**config.mk**
```make
export PLATFORM = asap7
export DESIGN_NAME = cmp_stream_unit
export DESIGN_NICKNAME = d
export VERILOG_FILES = /design/src/rtl/cmp_pkg.sv /design/src/rtl/cmp_core.sv /design/src/rtl/cmp_stream_unit.sv
export SDC_FILE = /design/constraint.sdc
export NUM_CORES = 1
export LEC_CHECK = 0
export ABC_AREA = 1
export BUFFER_PORTS_ARGS = -buffer_cell BUFx2_ASAP7_75t_R
export CAP_MARGIN = 5
export CORE_MARGIN = 1.5
export CORE_UTILIZATION = 30
export CORNER = TC
export CTS_CLUSTER_SIZE = 10
export DETAILED_ROUTE_END_ITERATION = 7
export HOLD_SLACK_MARGIN = 2.0
export PLACE_DENSITY = 0.58
export SETUP_SLACK_MARGIN = 50.0
export SLEW_MARGIN = 40
export SYNTH_ARGS = -nofsm -noshare
export SYNTH_HDL_FRONTEND = slang
export SYNTH_SLANG_ARGS = --single-unit
```
**constraint.sdc**
```tcl
# times in ps, capacitances in fF
create_clock -name clk -period 870 [get_ports clk]
set_clock_uncertainty 20 [all_clocks]
set_input_delay 261 -clock clk [delete_from_list [all_inputs] [get_ports clk]]
set_output_delay 261 -clock clk [all_outputs]
set_load 2 [all_outputs]
```
**src/rtl/cmp_pkg.sv**
```systemverilog
// cmp_pkg: shared types for the compare/select stream unit.
//   cmp_op_e     compare operation codes carried on the op port
//   cmp_state_e  IDLE / ACCUM states of the running-extremum FSM
//   is_running() true for the multi-beat running extremum ops
package cmp_pkg;

  typedef enum logic [2:0] {
    GT   = 3'd0,
    LT   = 3'd1,
    EQ   = 3'd2,
    GE   = 3'd3,
    MAX  = 3'd4,
    MIN  = 3'd5,
    RMAX = 3'd6,
    RMIN = 3'd7
  } cmp_op_e;

  typedef enum logic {
    IDLE  = 1'b0,
    ACCUM = 1'b1
  } cmp_state_e;

  function automatic logic is_running(cmp_op_e op);
    return (op == RMAX) || (op == RMIN);
  endfunction

endpackage

```
**src/rtl/cmp_core.sv**
```systemverilog
// cmp_core: combinational magnitude comparator.
//   x, y       W-bit operands
//   is_signed  1 = two's complement, 0 = unsigned
//   gt         x > y
//   eq         x == y
module cmp_core #(
  parameter int W = 6
) (
  input  logic [W-1:0] x,
  input  logic [W-1:0] y,
  input  logic         is_signed,
  output logic         gt,
  output logic         eq
);

  logic [W-1:0] xs;
  logic [W-1:0] ys;

  // Flipping the sign bits maps two's complement order onto unsigned order.
  assign xs = {x[W-1] ^ is_signed, x[W-2:0]};
  assign ys = {y[W-1] ^ is_signed, y[W-2:0]};

  assign gt = xs > ys;
  assign eq = x == y;

endmodule

```
**src/rtl/cmp_stream_unit.sv**
```systemverilog
// cmp_stream_unit: pipelined compare/select unit with running MAX/MIN search.
//   clk, rst            clock, synchronous active-high reset
//   in_valid/in_ready   input handshake; a, b operands, op, is_signed, in_last
//   out_valid/out_ready output handshake; result, flag, idx (one output register)
//
// state | meaning
// IDLE  | no burst open; single-beat ops and one-beat running bursts emit here
// ACCUM | running burst open; acc/acc_idx hold the extremum so far
module cmp_stream_unit
  import cmp_pkg::*;
#(
  parameter  int W         = 6,
  parameter  int MAX_BURST = 64,
  localparam int IW        = $clog2(MAX_BURST)
) (
  input  logic          clk,
  input  logic          rst,
  input  logic          in_valid,
  output logic          in_ready,
  input  logic [W-1:0]  a,
  input  logic [W-1:0]  b,
  input  cmp_op_e       op,
  input  logic          is_signed,
  input  logic          in_last,
  output logic          out_valid,
  input  logic          out_ready,
  output logic [W-1:0]  result,
  output logic          flag,
  output logic [IW-1:0] idx
);

  localparam logic [IW-1:0] IDX_MAX = IW'(MAX_BURST - 1);

  cmp_state_e    state;
  logic [W-1:0]  acc;
  logic [IW-1:0] acc_idx;
  logic [IW-1:0] cnt;
  cmp_op_e       lop;
  logic          lsigned;

  logic gt_ab, eq_ab, gt_acc, eq_acc;
  logic accept, better, emit;
  logic [W-1:0]  n_res;
  logic          n_flag;
  logic [IW-1:0] n_idx;

  cmp_core #(.W(W)) u_ab (
    .x(a), .y(b), .is_signed(is_signed), .gt(gt_ab), .eq(eq_ab)
  );

  cmp_core #(.W(W)) u_acc (
    .x(a), .y(acc), .is_signed(lsigned), .gt(gt_acc), .eq(eq_acc)
  );

  assign in_ready = !out_valid || out_ready;
  assign accept   = in_valid && in_ready;
  // Strict improvement only, so ties keep the earlier index.
  assign better   = (lop == RMAX) ? gt_acc : (!gt_acc && !eq_acc);

  always_comb begin
    emit   = 1'b0;
    n_res  = '0;
    n_flag = 1'b0;
    n_idx  = '0;
    if (state == ACCUM) begin
      emit  = in_last;
      n_res = better ? a : acc;
      n_idx = better ? cnt : acc_idx;
    end else if (is_running(op)) begin
      emit  = in_last;
      n_res = a;
    end else begin
      emit = 1'b1;
      case (op)
        GT: begin n_flag = gt_ab;             n_res = {{(W-1){1'b0}}, n_flag}; end
        LT: begin n_flag = !gt_ab && !eq_ab;  n_res = {{(W-1){1'b0}}, n_flag}; end
        EQ: begin n_flag = eq_ab;             n_res = {{(W-1){1'b0}}, n_flag}; end
        GE: begin n_flag = gt_ab || eq_ab;    n_res = {{(W-1){1'b0}}, n_flag}; end
        MAX: begin n_flag = gt_ab || eq_ab;   n_res = n_flag ? a : b; end
        MIN: begin n_flag = !gt_ab;           n_res = n_flag ? a : b; end
        default: ;
      endcase
    end
  end

  always_ff @(posedge clk) begin
    if (rst) begin
      state     <= IDLE;
      acc       <= '0;
      acc_idx   <= '0;
      cnt       <= '0;
      lop       <= GT;
      lsigned   <= 1'b0;
      out_valid <= 1'b0;
      result    <= '0;
      flag      <= 1'b0;
      idx       <= '0;
    end else begin
      if (in_ready) begin
        out_valid <= accept && emit;
        if (accept && emit) begin
          result <= n_res;
          flag   <= n_flag;
          idx    <= n_idx;
        end
      end
      if (accept) begin
        if (state == IDLE) begin
          if (is_running(op) && !in_last) begin
            acc     <= a;
            acc_idx <= '0;
            cnt     <= IW'(1);
            lop     <= op;
            lsigned <= is_signed;
            state   <= ACCUM;
          end
        end else begin
          if (better) begin
            acc     <= a;
            acc_idx <= cnt;
          end
          if (in_last) begin
            state <= IDLE;
            cnt   <= '0;
          end else if (cnt != IDX_MAX) begin
            cnt <= cnt + IW'(1);
          end
        end
      end
    end
  end

endmodule

```
# Word-level counts from Yosys, hierarchy flattened
# Index checks and enable logic that the tools add are counted.
# Widths: inputs -> output; s select.
classes:
  eq_ne: 12
  bitwise_logic: 5
  n_reduce_logical: 21
  n_addsub: 1
  n_mux: 25
  n_lt_le_gt_ge: 2
ops:
  columns: ["op", "count"]
  rows:
  - ["$mux 6", 15]
  - ["$pmux 6 s6", 1]
  - ["$eq 3x3->1 const B", 5]
  - ["$eq 6x6->1", 2]
  - ["$gt 6x6->1", 2]
  - ["$mux 1", 8]
  - ["$add 6x1->6 const B", 1]
  - ["$eq 3x2->1 const B", 2]
  - ["$logic_not 1->1", 6]
  - ["$ne 6x6->1 const B", 1]
  - ["$reduce_and 3->1", 2]
  - ["$logic_and 1x1->1", 5]
  - ["$pmux 1 s5", 1]
  - ["$reduce_and 2->1", 2]
  - ["$xor 1x1->1", 4]
  - ["$eq 3x1->1 const B", 1]
  - ["$logic_not 3->1", 1]
  - ["$logic_or 1x1->1", 3]
  - ["$ne 3x2->1 const B", 1]
  - ["$reduce_bool 2->1", 1]
  - ["$reduce_or 2->1", 1]
  - ["$not 1->1", 1]
word_totals:
  ff_bits: 37
  inputBits: 21
  elab_cells: 76
  output_inout_bits: 15

# Depth between registers and ports, before layout
# Gate-level depths: netlist of run 1.
logic_depth:
  depth_word: 7
  mapped_depth: 13
  mapped_depth_nobuf: 12

# Modules after synthesis
# From an unflattened synthesis of run 1, not the netlist that was laid out.
hier_totals:
  hier_cells: 392
  hier_area_um2: 46.598
by_module_without_submodules:
  columns: ["module", "instances", "area_each_um2", "seq_area_each_um2", "cells_per_inst"]
  rows:
  - ["cmp_stream_unit", 1, 37.266, 10.789, 308]
  - ["cmp_core", 2, 4.666, 0.000, 42]

# Least setup slack after synthesis of run 1
# No wires, ideal clock.
synth_timing:
  path_kind: "input to output"
  startpoint: "input port out_ready"
  endpoint: "output port in_ready"
  n_path_buf: 0
  slack_ps: 301.8
  required_time_ps: 589.0
  cell_stages: 2
  arrival_time_ps: 287.2
  cell_sequence: "NOR2x1 > INVx1"
synth_via:
  elab_chain_len: 1
synth_rtl:
  columns: ["item", "line", "rtl"]
  rows:
  - ["from (decl)", "cmp_stream_unit.sv:26", "input logic out_ready,"]
  - ["$logic_or 1x1->1", "cmp_stream_unit.sv:55", "assign in_ready = !out_valid || out_ready;"]
  - ["to (decl)", "cmp_stream_unit.sv:19", "output logic in_ready,"]
# No other way between the ends.

# Final worst setup path of run 1
# Ends and elaborated chain as after synthesis.

==> results.py, run 1 <==
metrics = {
    "status": {
        "run_status": "finished clean",
    },
    "yosys": {
        "yosysWarnings": 1,
        "synth_comb_area_leader": "compound AO/OA/AOI/OAI gates",
        "synth_compound_area_frac": 0.325,
        "synth_cell_types": 29,
        "synth_seq_area_share": 0.240,
        "synth-seq-cells": 37,
        "synth_nets": 419,
        "syn_area_um2": 45.0,
        "synthAdderAreaFrac": 0,
        "synthCells": 398,
        "synth_xor_area_frac": 0.0392,
        "syn_area_per_cell_um2": 0.113,
        "synth-simple-area-share": 0.303,
    },
    "final_layout": {
        "fillers": 724,
        "nets": 445,
        "drive_above_1_share": 0.193,
        "synthToLayoutAreaGrowth_pct": 10.2,
        "diodes": 0,
    },
    "hold_path": {
        "hp-class": "flop to flop",
    },
    "setup_path": {
        "path_class": "input pin to output port",
        "rr_startpoint": "state$_SDFFE_PP0P_",
        "cp.buffers_inverters": 3,
        "r2r_setup_slack_ps": 478,
        "r2r_end": "cnt[4]$_SDFFE_PP0P_",
        "critPathArrivalTime_ps": 324,
        "endpoint_kind": "output port",
        "crit_end": "in_ready",
        "path_cells": "BUFx2 > NOR2x1 > INVx1 > BUFx2",
        "cpMaxStageDelayCell": "BUFx2",
        "crit_path_frequent_cell": "BUFx2",
        "worstSetupStartpointType": "input pin",
        "worst_ep_required_time_ps": 589,
        "crit_cells": 4,
        "reg2reg_depth": 5,
        "slowest_delay_ps": 23,
        "critPathLaunch": "out_ready",
        "path_delay_family": "buffers and inverters",
        "path_max_fanout": 2,
    },
    "sta": {
        "tns_ps": 0,
        "timing.final.crit_share": 0.696,
        "tightest_slew_ps": 141,
        "setup_ws_ps": 265,
        "slew_headroom": 0.560,
        "max_freq_mhz": 1650,
        "finalCriticalPeriod_ps": 605,
        "rsz0062_at_grt": "no",
        "final_hold_viol_count": 0,
        "maxSlewViolCount": 0,
        "setup_viol": 0,
    },
    "clocking": {
        "cts_resized": 0,
        "clock_path_buffers": 2,
        "cts_tree": "built",
        "clk_pin_slew_ps": 24,
        "insertion_delay_ps": 56,
        "cts_hold_buffers": 0,
        "root_buffer": "BUFx4",
        "postCtsSetupBuffers": 0,
        "cts.sinks": 37,
        "cts_made_buffers": 5,
        "htree_levels": 2,
    },
    "route": {
        "wl_m3_um": 463,
        "wl_m4_um": 62,
        "drt-total-wl_um": 928,
        "drtIter0Drc": 47,
        "remaining_drc_errors": 0,
        "dr.pass1.iters": 4,
        "wl_m2_um": 381,
        "viasPerCell": 6.38,
        "wl_per_cell_um": 1.81,
        "vias": 3275,
        "antenna_left": 0,
    },
    "power_and_ir_drop": {
        "power.density_nw_per_um2": 2910,
        "pwr-share-comb": 0.345,
        "static-leakage-power_uw": 0.0376,
        "p_sw_frac": 0.365,
        "p_int_uw": 91.6,
        "p_clk_frac": 0.252,
        "seq_power_share": 0.402,
        "vdd_drop_max_mv": 0.804,
        "p_switching_uw": 52.8,
    },
    "die": {
        "io_pins": 36,
        "dieHeight_um": 15.2,
        "die_area_um2": 233,
        "start_util": 0.310,
        "die_w_um": 15.2,
        "rows": 44,
        "core_area_um2": 145,
    },
    "placed_design": {
        "numPortBuffers": 35,
        "gp_congestion": 0.558,
        "dpl.hpwl_um": 735,
        "pre_cts_ws_ps": 257,
    },
    "flow_run": {
        "max-cap-violations": 0,
    },
    "global_routing": {
        "grt_max_degree": 30,
        "grt_pass1_wl_um": 1500,
        "grt_usage": 0.0501,
        "gr-total-overflow": 0,
        "grt_pass1_vias": 3212,
    },
}
-- layout make-up --
cell class	count	area, um^2	area share
Inverter	60	2.64	0.0532
Sequential cell	37	10.8	0.218
Timing Repair Buffer	36	2.64	0.0532
Clock buffer	8	0.948	0.0191
Multi-Input combinational cell	284	30.0	0.605
Tap cell	88	2.57	0.0517
-- stage by stage --
step	utilization	cells	instance area [um^2]	power (uW)	hold WS [ps]
floorplan	-	398	45.0	104	31.4
global placement	0.335	505	48.6	110	33.3
detailed placement	0.336	505	48.7	110	34.8
CTS	0.342	513	49.6	146	34.8
global route	0.342	513	49.6	150	36.0
finish	0.342	513	49.6	144	33.8
-- cells by family (layout without fill, tap and decap cells) --
group / count (synthesis) / in the layout
flops: 37 / 37
simple gates: 141 / 141
xor+xnor: 11 / 11
buf+inv: 77 / 104
compound gates: 132 / 132
-- placed cells by master, fill, tap and decap left out --
master,n
AND2x2,4
AND3x1,17
AND4x1,1
AO21x1,24
AOI211x1,2
AOI21x1,68
BUFx10,1
BUFx2,35
BUFx3,1
BUFx4,5
BUFx4f,2
DFFHQNx1,36
DFFHQNx2,1
INVx1,59
INVx2,1
NAND2x1,60
NAND2x2,2
NAND3x1,12
NOR2x1,37
NOR2x2,2
NOR3x1,2
OA211x2,1
OA21x2,15
OAI21x1,21
OAI22x1,1
OR2x2,1
OR3x1,2
OR4x1,1
XNOR2x2,4
XOR2x2,7
-- worst min-delay path by stage --
| stage | slack (ps) | cells after the start | startpoint | end |
|---|---|---|---|---|
| final | 34 | 1 | flag$_SDFFE_PP0P_ | flag$_SDFFE_PP0P_ |
| after global routing | 36 | 1 | lop[2]$_SDFFE_PP0P_ | lop[2]$_SDFFE_PP0P_ |
| after CTS | 35 | 1 | flag$_SDFFE_PP0P_ | flag$_SDFFE_PP0P_ |
| after detailed placement | 35 | 1 | flag$_SDFFE_PP0P_ | flag$_SDFFE_PP0P_ |
| after global placement | 33 | 1 | lop[1]$_SDFFE_PP0P_ | lop[1]$_SDFFE_PP0P_ |
| after floorplan | 31 | 1 | flag$_SDFFE_PP0P_ | flag$_SDFFE_PP0P_ |
-- cells in the mapped netlist --
cell / number / share of area
INVx2: 1 / 0.0013
AOI21x1: 68 / 0.18
XOR2x2: 7 / 0.025
AND4x1: 1 / 0.0023
DFFHQNx1: 37 / 0.24
NOR3x1: 2 / 0.0071
NAND3x1: 12 / 0.043
BUFx3: 2 / 0.0039
AO21x1: 24 / 0.047
AOI211x1: 2 / 0.0078
BUFx6f: 1 / 0.0032
NOR2x1: 37 / 0.072
XNOR2x2: 4 / 0.014
BUFx2: 12 / 0.019
OA21x2: 15 / 0.034
BUFx12f: 1 / 0.0058
OR3x1: 2 / 0.0039
OA211x2: 1 / 0.0026
INVx1: 59 / 0.057
OR4x1: 1 / 0.0023
OAI22x1: 1 / 0.0032
BUFx5: 1 / 0.0026
AND3x1: 17 / 0.033
OR2x2: 1 / 0.0019
NAND2x2: 2 / 0.0065
NAND2x1: 60 / 0.12
AND2x2: 4 / 0.0078
NOR2x2: 2 / 0.0065
OAI21x1: 21 / 0.054
-- sequential cells by signal, indices dropped and copies added, names as in the netlist --
register and flops:
flag 1, lsigned 1, out_valid 1, acc_idx 6, state 1, idx 6, result 6, cnt 6
acc 6, lop 3
-- routing by layer --
metal / GRT usage / part of all wire / up-vias
M1: - / - / 1341
M3: 0.106 / 0.50 / 129
M6: 0 / 0 / 0
M5: 0.0131 / 0.023 / 0
M4: 0.0111 / 0.067 / 23
M2: 0.110 / 0.41 / 1782
M7: 0 / 0 / -
-- power groups by stage --
stage          Clock, uW  Sequential [uW]  Combinational, uW
2_1_floorplan          0             58.9               44.8
5_1_grt             39.3             58.3               52.5
6_report            36.4             58.1               49.8
4_1_cts             37.2             58.1               50.3
3_5_place_dp           0             60.2               50.1
3_3_place_gp           0             60.2               49.8
(Power assumes the default switching activity.)
==> inputs of run 2 (changes only) <==
==> constraint.sdc (replaced) <==
# times in ps, capacitances in fF
create_clock -name clk -period 610 [get_ports clk]
set_clock_uncertainty 20 [all_clocks]
set_input_delay 183 -clock clk [delete_from_list [all_inputs] [get_ports clk]]
set_output_delay 183 -clock clk [all_outputs]
set_load 2 [all_outputs]
==> results.py, run 2 (synthesis gave the netlist of run 1 again) <==
metrics = {
    "placed_design": {
        "dpl.hpwl_um": 731,
        "gp_congestion": 0.567,
        "numPortBuffers": 35,
        "pre_cts_ws_ps": 84.3,
    },
    "die": {
        "die_w_um": 15.2,
        "rows": 44,
        "dieHeight_um": 15.2,
        "io_pins": 36,
        "core_area_um2": 145,
        "start_util": 0.310,
        "die_area_um2": 233,
    },
    "sta": {
        "max_freq_mhz": 2150,
        "timing.final.crit_share": 0.764,
        "maxSlewViolCount": 0,
        "rsz0062_at_grt": "no",
        "setup_ws_ps": 144,
        "holdWs_ps": 33.3,
        "tightest_slew_ps": 131,
        "finalCriticalPeriod_ps": 466,
        "tns_ps": 0,
        "setup_viol": 0,
        "slew_headroom": 0.591,
        "final_hold_viol_count": 0,
    },
    "route": {
        "dr.pass1.iters": 3,
        "vias": 3177,
        "wl_per_cell_um": 1.73,
        "antenna_left": 0,
        "remaining_drc_errors": 0,
        "drt-total-wl_um": 891,
        "wl_m2_um": 381,
        "wl_m4_um": 43,
        "wl_m3_um": 443,
        "drtIter0Drc": 39,
        "viasPerCell": 6.17,
    },
    "hold_path": {
        "hp-class": "flop to flop",
        "holdPathEnd": "lop[1]$_SDFFE_PP0P_",
        "min_path_cells": 1,
        "min-delay-start": "lop[1]$_SDFFE_PP0P_",
    },
    "setup_path": {
        "worst_ep_required_time_ps": 631,
        "critPathArrivalTime_ps": 487,
        "endpoint_kind": "flop",
        "reg2reg_depth": 9,
        "r2r_setup_slack_ps": 227,
        "rr_startpoint": "acc[5]$_SDFFE_PP0P_",
        "path_class": "input pin to flop",
        "critPathLaunch": "a[1]",
        "path_max_fanout": 6,
        "r2r_end": "result[0]$_SDFFE_PP0P_",
        "worstSetupStartpointType": "input pin",
    },
    "status": {
        "run_status": "finished clean",
    },
    "clocking": {
        "clock_path_buffers": 2,
        "postCtsSetupBuffers": 0,
        "clk_pin_slew_ps": 22,
        "insertion_delay_ps": 55,
        "cts_made_buffers": 5,
        "cts.sinks": 37,
        "cts_hold_buffers": 0,
        "htree_levels": 2,
        "cts_resized": 0,
        "cts_tree": "built",
        "root_buffer": "BUFx4",
    },
    "global_routing": {
        "grt_pass1_wl_um": 1450,
        "grt_pass1_vias": 3100,
        "gr-total-overflow": 0,
        "grt_max_degree": 30,
        "grt_usage": 0.0480,
    },
    "final_layout": {
        "mostFrequentLayoutCells": "AOI21x1, NAND2x1, INVx1",
        "nets": 448,
        "final_common_cell": "AOI21x1",
        "regArea_um2": 10.8,
        "synthToLayoutAreaGrowth_pct": 10.2,
        "fillers": 731,
        "multi_input_comb_area_um2": 30.0,
        "drive_above_1_share": 0.194,
        "diodes": 0,
    },
    "power_and_ir_drop": {
        "vdd_drop_max_mv": 0.996,
        "power.density_nw_per_um2": 3970,
        "static-leakage-power_uw": 0.0375,
    },
    "flow_run": {
        "max-cap-violations": 0,
    },
}
==> run 2: changes by cell type in the layout (fill, tap and decap cells not counted), sizes merged <==
cell and change:
BUF +2
==> run 2: report_power, final <==
part	internal, uW	total (uW)	switching [uW]
Combinational	25.3	72.5	47.2
Clock	19.5	42.9	23.4
Sequential	78.0	81.6	3.68
==> run 2: worst max path at each step <==
stage / cells after the start / endpoint / slack, ps
after floorplan: 12 / idx[0]$_SDFFE_PP0P_ / 121
after global routing: 13 / result[5]$_SDFFE_PP0P_ / 132
after global placement: 11 / result[0]$_SDFFE_PP0P_ / 89
after CTS: 12 / result[5]$_SDFFE_PP0P_ / 147
after detailed placement: 11 / result[0]$_SDFFE_PP0P_ / 84
final: 13 / result[5]$_SDFFE_PP0P_ / 144
==> run 2: layout make-up <==
class / count / area share
clock buffer: 7 / 0.0141
inverter: 60 / 0.0532
tap: 88 / 0.0517
multi-input combinational: 284 / 0.605
sequential: 37 / 0.218
timing repair buffer: 39 / 0.0585
==> run 2: per-layer routing <==
metal,global-route usage,share of wire,up-vias
M3,0.0992,0.50,79
M4,0.0118,0.048,23
M5,0.0115,0.025,0
M2,0.109,0.43,1729
M7,0,0,-
M1,-,-,1346
M6,0,0,0
==> run 2: worst max-delay path: stages <==
cell and delay [ps]:
BUFx2 25, INVx1 37, NOR2x1 29, AOI21x1 15
NAND2x1 14, NOR2x1 19, AOI21x1 39, INVx1 44
NAND2x1 24, NAND2x1 13, NAND2x1 14, AOI21x1 12
AOI21x1 15
==> run 2: through the flow <==
step	cell area [um^2]	total power (uW)	util	std cells
5_1_grt	49.6	204	0.342	515
3_5_place_dp	48.9	158	0.337	508
4_1_cts	49.6	198	0.342	515
6_report	49.6	197	0.342	515
2_1_floorplan	45.0	148	-	398
3_3_place_gp	48.9	157	0.337	508
==> inputs of run 3 (changes only) <==
==> constraint.sdc (replaced) <==
# times in ps, capacitances in fF
create_clock -name clk -period 480 [get_ports clk]
set_clock_uncertainty 20 [all_clocks]
set_input_delay 144 -clock clk [delete_from_list [all_inputs] [get_ports clk]]
set_output_delay 144 -clock clk [all_outputs]
set_load 2 [all_outputs]
==> results.py, run 3 (synthesis gave the netlist of run 1 again) <==
metrics = {
    "status": {
        "run_status": "finished clean",
    },
    "clocking": {
        "cts_made_buffers": 5,
        "clk_pin_slew_ps": 24,
        "root_buffer": "BUFx4",
        "cts_resized": 0,
        "insertion_delay_ps": 56,
        "cts.sinks": 37,
        "cts_tree": "built",
        "postCtsSetupBuffers": 0,
        "cts_hold_buffers": 0,
        "clock_path_buffers": 2,
        "htree_levels": 2,
    },
    "setup_path": {
        "critPathArrivalTime_ps": 432,
        "rr_startpoint": "acc[5]$_SDFFE_PP0P_",
        "endpoint_kind": "flop",
        "r2r_setup_slack_ps": 132,
        "worst_ep_required_time_ps": 512,
        "worstSetupStartpointType": "input pin",
        "reg2reg_depth": 10,
        "critPathLaunch": "a[1]",
        "path_max_fanout": 9,
        "r2r_end": "result[0]$_SDFFE_PP0P_",
        "path_class": "input pin to flop",
    },
    "final_layout": {
        "design_area_um2": 50.9,
        "drive_above_1_share": 0.216,
        "nets": 456,
        "fillers": 758,
        "final_common_cell": "AOI21x1",
        "diodes": 0,
        "synthToLayoutAreaGrowth_pct": 13.0,
        "mostFrequentLayoutCells": "AOI21x1, NAND2x1, INVx1",
    },
    "power_and_ir_drop": {
        "pwr-share-comb": 0.355,
        "p_clk_frac": 0.257,
        "p_int_uw": 172,
        "vdd_drop_max_mv": 1.41,
        "p_sw_frac": 0.357,
        "power.density_nw_per_um2": 5260,
        "seq_power_share": 0.388,
        "power.total_uw": 267,
        "static-leakage-power_uw": 0.0393,
        "p_switching_uw": 95.6,
    },
    "die": {
        "die_w_um": 15.2,
        "die_area_um2": 233,
        "start_util": 0.310,
        "core_area_um2": 145,
        "rows": 44,
        "io_pins": 36,
        "dieHeight_um": 15.2,
    },
    "sta": {
        "max_freq_mhz": 2500,
        "tns_ps": 0,
        "setup_ws_ps": 79.4,
        "final_hold_viol_count": 0,
        "slew_headroom": 0.681,
        "tightest_slew_ps": 102,
        "timing.final.crit_share": 0.835,
        "rsz0062_at_grt": "no",
        "setup_viol": 0,
        "finalCriticalPeriod_ps": 401,
        "maxSlewViolCount": 0,
    },
    "placed_design": {
        "dpl_cell_area_um2": 49.9,
        "numPortBuffers": 35,
        "gp_congestion": 0.557,
        "pre_cts_ws_ps": 22.6,
        "dpl.hpwl_um": 731,
    },
    "global_routing": {
        "gr-total-overflow": 0,
        "grt_pass1_vias": 3146,
        "grt_usage": 0.0491,
        "grt_pass1_wl_um": 1500,
        "grt_max_degree": 29,
    },
    "route": {
        "dr.pass1.iters": 3,
        "remaining_drc_errors": 0,
        "wl_per_cell_um": 1.71,
        "antenna_left": 0,
        "vias": 3250,
        "viasPerCell": 6.20,
        "drt-total-wl_um": 896,
        "drtIter0Drc": 61,
    },
    "flow_run": {
        "max-cap-violations": 0,
    },
    "hold_path": {
        "hp-class": "flop to flop",
        "min-delay-start": "lop[1]$_SDFFE_PP0P_",
        "holdPathEnd": "lop[1]$_SDFFE_PP0P_",
        "min_path_cells": 1,
    },
}
run 3: power by group through the flow:
stage	combinational (uW)	sequential (uW)	clock [uW]
3_3_place_gp	95.3	108	0
4_1_cts	96.1	104	69.4
5_1_grt	100	104	72.5
3_5_place_dp	95.8	108	0
6_report	95.0	104	68.7
2_1_floorplan	82.5	107	0
run 3: worst max path at each step:
stage	end	slack, ps	cells after the start
floorplan	idx[0]$_SDFFE_PP0P_	36	12
global placement	result[0]$_SDFFE_PP0P_	26	11
detailed placement	result[0]$_SDFFE_PP0P_	23	10
CTS	flag$_SDFFE_PP0P_	82	11
global route	result[3]$_SDFFE_PP0P_	71	11
finish	flag$_SDFFE_PP0P_	79	11
run 3: worst max-delay path, stage by stage:
cell     delay (ps)
BUFx2            25
INVx1            41
NOR2x1           31
AOI21x1          21
NOR3x1           27
NOR2x1           54
NOR2x1           26
AOI21x1          19
NAND2x1          12
NOR2x1           15
OAI22x1          14
run 3: area by class of cell:
| class | instances | area (um^2) | share of cell area |
|---|---|---|---|
| multi-input combinational | 284 | 30.2 | 0.594 |
| sequential | 37 | 10.8 | 0.212 |
| timing repair buffer | 47 | 3.66 | 0.0720 |
| inverter | 60 | 2.65 | 0.0522 |
| tap | 88 | 2.57 | 0.0505 |
| clock buffer | 8 | 0.991 | 0.0195 |
run 3: routing by layer:
metal / routed length (um) / part of all wire / up-vias / global-route usage
M1: - / - / 1362 / -
M2: 380 / 0.42 / 1769 / 0.113
M3: 446 / 0.50 / 97 / 0.101
M4: 48 / 0.054 / 22 / 0.0111
M5: 20 / 0.022 / 0 / 0.0110
M6: 0 / 0 / 0 / 0
M7: 0 / 0 / - / 0
run 3: stage by stage:
stage | utilization | instances | hold WS (ps)
global placement | 0.344 | 516 | 33.5
finish | 0.351 | 524 | 33.0
CTS | 0.351 | 524 | 33.6
global route | 0.351 | 524 | 34.8
detailed placement | 0.344 | 516 | 33.6
floorplan | - | 398 | 31.4
